==> src/rtl/alu_sched.sv <==
// alu_sched: schedules two requesters onto one shared alu_control/ALU pair.
// Define ALU_SCHED_FAIR_EN for round-robin tie-breaking; otherwise requester 0 wins IDLE ties.
module alu_sched (
    input  logic        clk,
    input  logic        rst_n,
    input  logic        req0,
    input  logic        req1,
    input  logic [4:0]  op0,
    input  logic [4:0]  op1,
    input  logic [1:0]  funct0,
    input  logic [1:0]  funct1,
    input  logic [15:0] a0,
    input  logic [15:0] b0,
    input  logic [15:0] a1,
    input  logic [15:0] b1,
    output logic [4:0]  alu_op,
    output logic [1:0]  alu_funct,
    output logic [15:0] alu_a,
    output logic [15:0] alu_b,
    input  logic [15:0] alu_out,
    output logic        gnt0,
    output logic        gnt1,
    output logic        done0,
    output logic        done1,
    output logic [15:0] result,
    output logic        halted
);
    typedef enum logic [1:0] {IDLE, EXEC, RESP, HALT} state_t;
    state_t r_state, w_next;
    logic   r_win, w_win, w_load, w_pick;
`ifdef ALU_SCHED_FAIR_EN
    logic   r_ptr;
    assign w_pick = (req0 && req1) ? r_ptr : req1;
    always_ff @(posedge clk or negedge rst_n) begin
        if (!rst_n)
            r_ptr <= 1'b0;
        else if (w_load)
            r_ptr <= ~w_win;
    end
`else
    assign w_pick = ~req0;
`endif
    always_comb begin
        w_next = r_state;
        w_load = 1'b0;
        w_win  = r_win;
        case (r_state)
            IDLE: begin
                w_load = req0 || req1;
                w_win  = w_pick;
                w_next = w_load ? EXEC : IDLE;
            end
            EXEC: w_next = RESP;
            RESP: begin
                // The served requester's req is ignored; only the other one can take over.
                w_load = (alu_op != 5'b00000) && (r_win ? req0 : req1);
                w_win  = ~r_win;
                w_next = (alu_op == 5'b00000) ? HALT : w_load ? EXEC : IDLE;
            end
            HALT: w_next = HALT;
        endcase
    end
    always_ff @(posedge clk or negedge rst_n) begin
        if (!rst_n) begin
            r_state   <= IDLE;
            r_win     <= 1'b0;
            alu_op    <= '0;
            alu_funct <= '0;
            alu_a     <= '0;
            alu_b     <= '0;
            result    <= '0;
        end else begin
            r_state <= w_next;
            if (w_load) begin
                r_win     <= w_win;
                alu_op    <= w_win ? op1 : op0;
                alu_funct <= w_win ? funct1 : funct0;
                alu_a     <= w_win ? a1 : a0;
                alu_b     <= w_win ? b1 : b0;
            end
            if (r_state == EXEC)
                result <= alu_out;
        end
    end
    assign gnt0   = (r_state == EXEC) && !r_win;
    assign gnt1   = (r_state == EXEC) &&  r_win;
    assign done0  = (r_state == RESP) && !r_win;
    assign done1  = (r_state == RESP) &&  r_win;
    assign halted = (r_state == HALT);
endmodule

==> config.mk <==
export PLATFORM = asap7
export DESIGN_NAME = alu_sched
export DESIGN_NICKNAME = d
export VERILOG_FILES = /design/src/rtl/alu_sched.sv
export SDC_FILE = /design/constraint.sdc
export NUM_CORES = 1
export LEC_CHECK = 0
export ABC_AREA = 1
export BUFFER_PORTS_ARGS = -buffer_cell BUFx4_ASAP7_75t_R
export CAP_MARGIN = 10
export CORE_UTILIZATION = 40
export CORNER = TC
export CTS_BUF_LIST = BUFx8_ASAP7_75t_R
export CTS_CLUSTER_SIZE = 20
export DETAILED_ROUTE_END_ITERATION = 8
export PLACE_DENSITY = 0.73
export SYNTH_ARGS = -nofsm -noshare
export SYNTH_HDL_FRONTEND = slang
export SYNTH_SLANG_ARGS = --single-unit
==> constraint.sdc <==
# times in ps, capacitances in fF
create_clock -name clk -period 250 [get_ports clk]
set_clock_uncertainty 10 [all_clocks]
set_input_delay 37.5 -clock clk [delete_from_list [all_inputs] [get_ports clk]]
set_output_delay 37.5 -clock clk [all_outputs]
set_load 2 [all_outputs]
==> results.toml, run 1 <==
[critical_path]
worstSetupPathType = "flop to flop"
cp-end-kind = "flop"
cp_max_fo = 40
rr_startpoint = "r_state[0]"
cp.arrival_ps = 291
cp_data_required_time_ps = 273
rrSetupSlack_ps = -18
ff2ff_path_depth = 6
r2r-end = "alu_a[8]"
crit_path_start_kind = "flop"
cp-startpoint = "r_state[0]"

[power_and_ir_drop]
p_per_area_nw_per_um2 = 30500
ir_drop_mv = 9.15
p_leak_nw = 67.6

[floorplan]
num_rows = 43
start_util_pct = 41.1
die_h_um = 13.9
die_w_um = 13.9
core_area_um2 = 137
pin_count = 158
fp.dieArea_um2 = 193

[clock_tree]
cts_root_buffer = "BUFx8"
clock_sinks = 58
htreeDepth = 3
clk_path_buf_depth = 2
cts_tree = "done"
insertion_delay_ps = 51
path_clk_slew_ps = 14
numCtsBuffers = 9

[sta]
finalMaxSlewViolations = 0
final-hold-violation-count = 1
grt_setup_unrepaired = "yes"
setup_tns_ps = -622
finalCriticalPeriod_ps = 268
tightest_slew_ps = 144
setup_ws_ps = -17.6
hold_ws_ps = -0.166
setup_viol = 46
maxSlewHeadroom_pct = 55.0
fmax_ghz = 3.74
finalCritPeriodShare_pct = 107

[routing]
drt_iter0_drc = 64
route.vias.total = 4634
dr.pass1.iters = 2
drt-total-wl_um = 1400
drcViolationCount = 0
vias_per_cell = 5.94
antenna_left = 0
wl_per_cell_um = 1.80

[job]
drv_cap = 0

[layout]
drive_gt1_share_pct = 38.2
fin_cells = 780
antenna_cells = 0
fin_util_pct = 61.8
layout.nets = 788
syn_to_final_growth_pct = 50.2

[placement]
dp_slack_ps = -14.0
dp_cells = 739
io_buffers = 157
dp_hpwl_um = 1000
place.gp.congestion = 0.574

[grt]
grt_pass1_wl_um = 2240
grt_pass1_vias = 4539
grt_max_degree = 59
grt-ovfl-total = 0
grt_use_total_pct = 9.06

[hold_path]
hold_path_class = "input pin to async pin"

[logic_synthesis]
yosys_register_bits = 58
syn_avg_cell_area_um2 = 0.127
ys_async_sr_fraction_pct = 100
ys_top_cells_by_count = "INVx1, NAND2x1, DFFASRHQNx1"
yosysTopAreaCell = "DFFASRHQNx1"
synth_top_area_share_pct = 38.9
synth_flop_cell = "DFFASRHQNx1"
yosysMostFrequentCell = "INVx1"
netlist_area_um2 = 56.5
synth_cell_types = 18
ys_seq_area_share_pct = 38.9
synth.area.top_cells = "DFFASRHQNx1, NAND2x1, NOR3x1, OAI21x1, INVx1"
yosysWarnings = 1
synth_cells = 446

[status]
status = "complete, but fails checks"
violations = "hold timing, setup timing"
==> registers in the layout, summed over array words and instances (netlist names) <==
signal     count
r_state        2
alu_a         16
r_win          1
result        16
alu_op         5
alu_b         16
alu_funct      2
==> per-layer routing <==
layer | vias up | track usage (%) | share of wire [%] | wire [um]
M1 | 1796 | - | - | -
M2 | 2440 | 20.2 | 38 | 535
M3 | 327 | 16.9 | 45 | 630
M4 | 71 | 4.04 | 12 | 165
M5 | 0 | 3.60 | 5.1 | 72
M6 | 0 | 0 | 0 | 0
M7 | - | 0 | 0 | 0
==> cells in the final DEF, fill, tap and decap left out <==
master / instances
OAI21x1: 43
AOI21x1: 2
AND3x1: 16
BUFx6f: 17
OR3x1: 1
OA21x2: 39
NAND3x1: 1
BUFx16f: 1
DFFASRHQNx1: 58
OR2x2: 1
TIEHIx1: 58
INVx1: 104
BUFx12f: 13
NAND2x1: 86
AND3x2: 1
NOR2x1: 5
BUFx4: 152
BUFx4f: 2
NOR3x1: 38
AO21x1: 17
BUFx3: 21
INVx2: 3
BUFx10: 1
NAND2x2: 1
BUFx8: 9
NOR3x2: 1
NOR2x2: 3
==> critical path, stage by stage, from the launching register on <==
cell and delay, ps:
DFFASRHQNx1 70, BUFx3 27, AND3x2 36, BUFx10 38, OA21x2 34, OAI21x1 11, NAND2x1 11
==> worst max path at each step <==
stage	slack, ps	cells after the start	end
2_1_floorplan	-21	9	r_win
3_3_place_gp	-10	8	alu_a[9]
3_5_place_dp	-14	8	alu_a[6]
4_1_cts	-13	9	alu_a[0]
5_1_grt	-26	9	alu_b[0]
6_report	-18	6	alu_a[8]
==> area by class of cell <==
type	count	area, um2
fillers	744	52.5
multi-input cells	255	27.5
repair buffers	207	24.0
flip-flops and latches	58	22.0
inverters	101	4.46
tie cells	58	2.54
well taps	86	2.51
clock buffers	9	1.57
clock inverters	6	0.262
==> report_power, final <==
part           internal [mW]  switching, mW  leakage [nW]  total (mW)
sequential             0.471         0.0485          9.85       0.520
clock                  0.126         0.0965          2.30       0.222
combinational          0.909          0.936          55.4        1.85
==> repair_timing <==
action	4_1_cts	5_1_grt
gates cloned	8	1
setup buffers	14	3
endpoints found under the setup margin	45	46
gates resized for setup	51	13
hold endpoints to repair	0	0
pin swaps	7	2
hold buffers	0	0
==> metrics by stage <==
| step | power (mW) | instance area (um2) |
|---|---|---|
| 2_1_floorplan | 1.69 | 59.6 |
| 3_3_place_gp | 2.03 | 77.5 |
| 3_5_place_dp | 2.05 | 77.5 |
| 4_1_cts | 2.54 | 83.6 |
| 5_1_grt | 2.69 | 84.8 |
| 6_report | 2.59 | 84.8 |
==> cell families after synthesis <==
kind of cell | Yosys count | share of synthesized area [%]
simple gates | 154 | 29.0
buf+inv | 132 | 13.0
compound gates | 101 | 19.0
flops | 58 | 38.9
other cells | 1 | 0.0774
Power figures use the tool's default switching activity.
==> run 2: changes to the inputs <==
==> constraint.sdc (replaced) <==
# times in ps, capacitances in fF
create_clock -name clk -period 250 [get_ports clk]
set_clock_uncertainty 10 [all_clocks]
set_input_delay 37.5 -clock clk [delete_from_list [all_inputs] [get_ports clk]]
set_output_delay 37.5 -clock clk [all_outputs]
set_load 10 [all_outputs]
==> run 2 against run 1 <==
The run still ends with hold timing, setup timing unresolved. Sequential share of layout area is 0.83 points higher. Critical path type is now flop to output port. Largest cell class unchanged. Combinational power grew 14%. Sequential cell count is the same. Largest power group unchanged. Global-route usage decreased by 0.41 points. Total power up 11%.
==> results.toml, run 2 (same netlist as run 1, synthesis figures left out) <==
[layout]
antenna_cells = 0
reg.largest.list = "alu_a (16), alu_b (16), result (16)"
syn_to_final_growth_pct = 45.5
layout_commonest_cell = "BUFx4"
layout.nets = 775
fin_util_pct = 59.8
fin_cells = 767
drive_gt1_share_pct = 37.4
final_cell_mix = "BUFx4, INVx1, NAND2x1"

[sta]
maxSlewHeadroom_pct = 52.9
finalCriticalPeriod_ps = 277
fmax_ghz = 3.61
finalMaxSlewViolations = 0
tightest_slew_ps = 151
setup_viol = 45
final-hold-violation-count = 2
setup_ws_ps = -27.1
finalCritPeriodShare_pct = 111
hold_ws_ps = -2.29
setup_tns_ps = -952
grt_setup_unrepaired = "yes"

[clock_tree]
numCtsBuffers = 9
cts_tree = "done"
insertion_delay_ps = 51
clock_sinks = 58
htreeDepth = 3
path_clk_slew_ps = 13
clk_path_buf_depth = 2
cts_root_buffer = "BUFx8"
hold_buffers = 0

[routing]
drt_iter0_drc = 125
wl_per_cell_um = 1.72
drt-total-wl_um = 1320
drcViolationCount = 0
route.vias.total = 4518
dr.pass1.iters = 3
vias_per_cell = 5.89
antenna_left = 0

[critical_path]
cp-end-kind = "output port"
ff2ff_path_depth = 9
cp_slowest_stage_delay_ps = 71
rr_startpoint = "r_state[0]"
path_common_cell = "BUFx6f"
cp_data_required_time_ps = 203
rrSetupSlack_ps = -24
cp.arrival_ps = 230
cp-startpoint = "r_state[1]"
r2r-end = "alu_a[10]"
cp_max_fo = 3
worstSetupPathType = "flop to output port"
crit_path_start_kind = "flop"
path_cells = "INVx2 -> NAND2x1 -> BUFx3 -> BUFx6f -> NOR2x2 -> BUFx6f"
path_buf_inv = 4
crit_family = "buffers and inverters"
slowest_stage = "DFFASRHQNx1"

[placement]
io_buffers = 157
dp_cells = 736
dp_hpwl_um = 970
place.gp.congestion = 0.566

[power_and_ir_drop]
p_sw_share_pct = 51.1
p_leak_nw = 63.0
ir_drop_mv = 10.5
p_per_area_nw_per_um2 = 34900
combinationalPowerShare_pct = 73.5
p_int_mw = 1.40
power.switching_mw = 1.46
p_clk_share_pct = 8.3
seq_power_share_pct = 18.2

[status]
status = "complete, but fails checks"
violations = "hold timing, setup timing"

[job]
drv_cap = 0

[hold_path]
hold_path_class = "input pin to async pin"

[floorplan]
die_w_um = 13.9
fp.dieArea_um2 = 193
start_util_pct = 41.1
pin_count = 158
core_area_um2 = 137
die_h_um = 13.9
num_rows = 43

[grt]
grt_pass1_wl_um = 2150
grt_use_total_pct = 8.65
grt_max_degree = 59
grt_pass1_vias = 4644
grt-ovfl-total = 0
## run 2: cell count changes in the layout (fill, tap and decap cells not counted), sizes merged
cell / delta
BUF: -12
INV: -1
## run 2: metrics by stage
step | hold WS, ps | area, um2 | power, mW | worst slack [ps]
2_1_floorplan | 6.34 | 59.5 | 2.11 | -25.4
4_1_cts | 1.87 | 82.1 | 2.88 | -25.7
3_3_place_gp | 58.6 | 77.3 | 2.45 | -11.5
3_5_place_dp | 58.2 | 77.3 | 2.47 | -18.7
5_1_grt | 1.74 | 82.2 | 2.97 | -37.2
6_report | -2.29 | 82.2 | 2.87 | -27.1
## run 2: layer usage
| layer | track usage (%) | up-vias | wire length (um) |
|---|---|---|---|
| M1 | - | 1770 | - |
| M2 | 19.0 | 2352 | 490 |
| M3 | 16.8 | 309 | 622 |
| M4 | 2.69 | 87 | 124 |
| M5 | 4.02 | 0 | 84 |
| M6 | 0 | 0 | 0 |
| M7 | 0 | - | 0 |
## run 2: power groups by stage
stage               Clock (mW)  Sequential [mW]  Combinational [mW]
floorplan                    0            0.523                1.58
global placement             0            0.525                1.92
detailed placement           0            0.526                1.94
CTS                      0.244            0.522                2.12
global route             0.254            0.528                2.19
finish                   0.239            0.521                2.11
## run 2: cell type report
type | count | area (um2)
fillers | 752 | 55.1
multi-input cells | 255 | 27.4
flip-flops and latches | 58 | 22.0
repair buffers | 194 | 21.3
inverters | 101 | 4.46
tie cells | 58 | 2.54
well taps | 86 | 2.51
clock buffers | 10 | 1.75
clock inverters | 5 | 0.277
## run 2: worst max-delay path by stage
stage / endpoint / depth (start not counted) / slack (ps)
after global routing: done1 / 6 / -37
after CTS: done0 / 6 / -26
after floorplan: gnt0 / 5 / -25
after detailed placement: alu_funct[1] / 7 / -19
after global placement: alu_op[2] / 9 / -11
final: done1 / 6 / -27
## run 2: timing repair
item	4_1_cts	5_1_grt
pin swaps	3	0
gates resized for setup	41	0
endpoints found under the setup margin	46	46
setup buffers	8	1
cloned	7	0
==> run 3: changes to the inputs <==
--- a/config.mk
+++ b/config.mk
@@ -6,14 +6,14 @@
 export NUM_CORES = 1
 export LEC_CHECK = 0
 export ABC_AREA = 1
-export BUFFER_PORTS_ARGS = -buffer_cell BUFx4_ASAP7_75t_R
 export CAP_MARGIN = 10
 export CORE_UTILIZATION = 40
 export CORNER = TC
 export CTS_BUF_LIST = BUFx8_ASAP7_75t_R
 export CTS_CLUSTER_SIZE = 20
 export DETAILED_ROUTE_END_ITERATION = 8
-export PLACE_DENSITY = 0.73
+export DONT_BUFFER_PORTS = 1
+export PLACE_DENSITY = 0.63
 export SYNTH_ARGS = -nofsm -noshare
 export SYNTH_HDL_FRONTEND = slang
 export SYNTH_SLANG_ARGS = --single-unit
==> run 3 against run 2 <==
The flow finishes with violations (setup timing). Global-route usage fell by 0.32 points. Worst setup slack better by 6.1 ps. First-iteration DRC count decreased by 41%. Maximum frequency rose by 2.2%. Utilization fell by 3.0 points. Sequential share of layout area is 1.4 points higher. Total power grew 1.5%. Die area did not move. Non-clock buffer count decreased by 38. Combinational power increased by 2%.
==> results.toml, run 3 (same netlist as run 1, synthesis figures left out) <==
[sta]
final-hold-violation-count = 0
maxSlewHeadroom_pct = 67.3
finalCriticalPeriod_ps = 271
finalCritPeriodShare_pct = 108
tightest_slew_ps = 105
finalMaxSlewViolations = 0
grt_setup_unrepaired = "yes"
setup_ws_ps = -21.1
setup_viol = 45
fmax_ghz = 3.69

[routing]
drt-total-wl_um = 1330
route.vias.total = 4423
wl_per_cell_um = 1.82
dr.pass1.iters = 4
wl_m4_um = 155
m2_length_um = 473
drt_iter0_drc = 74
vias_per_cell = 6.07
antenna_left = 0
dr_wl_m3_um = 617
drcViolationCount = 0

[layout]
reg.largest.list = "alu_a (16), alu_b (16), result (16)"
antenna_cells = 0
syn_to_final_growth_pct = 38.3
final_cell_mix = "INVx1, NAND2x1, BUFx2"
drive_gt1_share_pct = 34.7
fin_util_pct = 56.9
layout_commonest_cell = "INVx1"
layout.nets = 737
fin_cells = 729

[clock_tree]
cts_tree = "done"
numCtsBuffers = 9
htreeDepth = 3
insertion_delay_ps = 52
clock_sinks = 58
cts_root_buffer = "BUFx8"
clk_path_buf_depth = 2
path_clk_slew_ps = 14

[grt]
grt-ovfl-total = 0
grt_pass1_vias = 4289
grt_pass1_wl_um = 2040
m3_usage_pct = 15.7
use_m4_pct = 4.58
busiest_layer = "M2"
grt_max_degree = 59
grt_use_total_pct = 8.33
use_m2_pct = 17.5

[critical_path]
path_common_cell = "OAI21x1"
crit_family = "buffers and inverters"
slowest_stage = "DFFASRHQNx1"
crit_path_start_kind = "flop"
critical_path_depth = 8
path_cells = "INVx2 -> BUFx3 -> OAI21x1 -> BUFx6f -> BUFx24 -> OA21x2 -> OAI21x1 -> NAND2x1"
worstSetupPathType = "flop to flop"
cp_max_fo = 14
cp_slowest_stage_delay_ps = 69
cp-end-kind = "flop"
path_buf_inv = 4
ff2ff_path_depth = 8
cp.arrival_ps = 295
cp_data_required_time_ps = 274

[hold_path]
hold-path-cell-count = 4
hold_path_class = "input pin to flop"

[power_and_ir_drop]
p_int_mw = 1.42
seq_power_share_pct = 17.8
p_leak_nw = 58.8
ir_drop_mv = 11.0
p_per_area_nw_per_um2 = 37200
power.switching_mw = 1.49
p_sw_share_pct = 51.1
combinationalPowerShare_pct = 73.9
p_clk_share_pct = 8.2
power_mw = 2.91

[status]
status = "complete, but fails checks"
violations = "setup timing"

[placement]
place.gp.congestion = 0.587
dp_cells = 622
io_buffers = 0
dp_hpwl_um = 878

[floorplan]
core_area_um2 = 137
die_w_um = 13.9
fp.dieArea_um2 = 193
start_util_pct = 41.1
pin_count = 158
die_h_um = 13.9
num_rows = 43

[job]
drv_cap = 0
==> run 3: cell types whose count changed in the layout (fill, tap and decap cells not counted), sizes merged <==
cell / previous run / this run
BUF: 204 / 166
==> run 3: path summary, 6_finish.rpt <==
path / to / slack (ps) / start
min in group asynchronous: result[11] / 14 / rst_n
setup / recovery: alu_op[4] / -21 / r_win
hold / removal: alu_op[1] / 1 / op0[1]
hold reg to reg: alu_a[13] / 62 / alu_a[13]
max in group asynchronous: alu_a[13] / 184 / rst_n
setup reg to reg: alu_op[4] / -21 / r_win
==> run 3: area by class of cell <==
type	count	area, um2
clock inverters	5	0.277
clock buffers	10	1.75
inverters	101	4.46
repair buffers	156	16.6
multi-input cells	255	27.9
fillers	702	59.2
flip-flops and latches	58	22.0
tie cells	58	2.54
well taps	86	2.51
==> run 3: power groups by stage <==
stage	combinational [mW]	clock, mW	sequential [mW]
6_report	2.15	0.240	0.519
5_1_grt	2.23	0.255	0.526
4_1_cts	2.07	0.244	0.519
3_5_place_dp	1.84	0	0.526
3_3_place_gp	1.82	0	0.525
2_1_floorplan	1.58	0	0.523
==> run 3: tightest hold or removal path: stages <==
cell     delay, ps
INVx1            6
NOR3x1          13
OAI21x1         12
NAND2x1          8
==> run 3: through the flow <==
stage               instance area [um2]  setup slack (ps)  hold slack (ps)  TNS [ps]
floorplan                          59.5             -25.4             6.34     -1005
global placement                   65.7             -26.6             7.65      -817
detailed placement                 65.7             -31.8             7.51      -994
CTS                                76.5             -17.4           0.0209      -646
global route                       78.1             -31.3            0.247     -1215
finish                             78.1             -21.1             1.10      -763
==> run 3: repair_timing <==
item	CTS	global route
endpoints found under the setup margin	62	46
setup buffers	9	3
endpoints found under the hold margin	113	2
pin swaps	15	1
hold buffers	70	2
gates cloned	5	3
==> run 3: per-layer routing <==
| metal | vias to the layer above | part of all wire [%] |
|---|---|---|
| M1 | 1692 | - |
| M2 | 2319 | 36 |
| M3 | 327 | 47 |
| M4 | 85 | 12 |
| M5 | 0 | 6.0 |
| M6 | 0 | 0 |
| M7 | - | 0 |
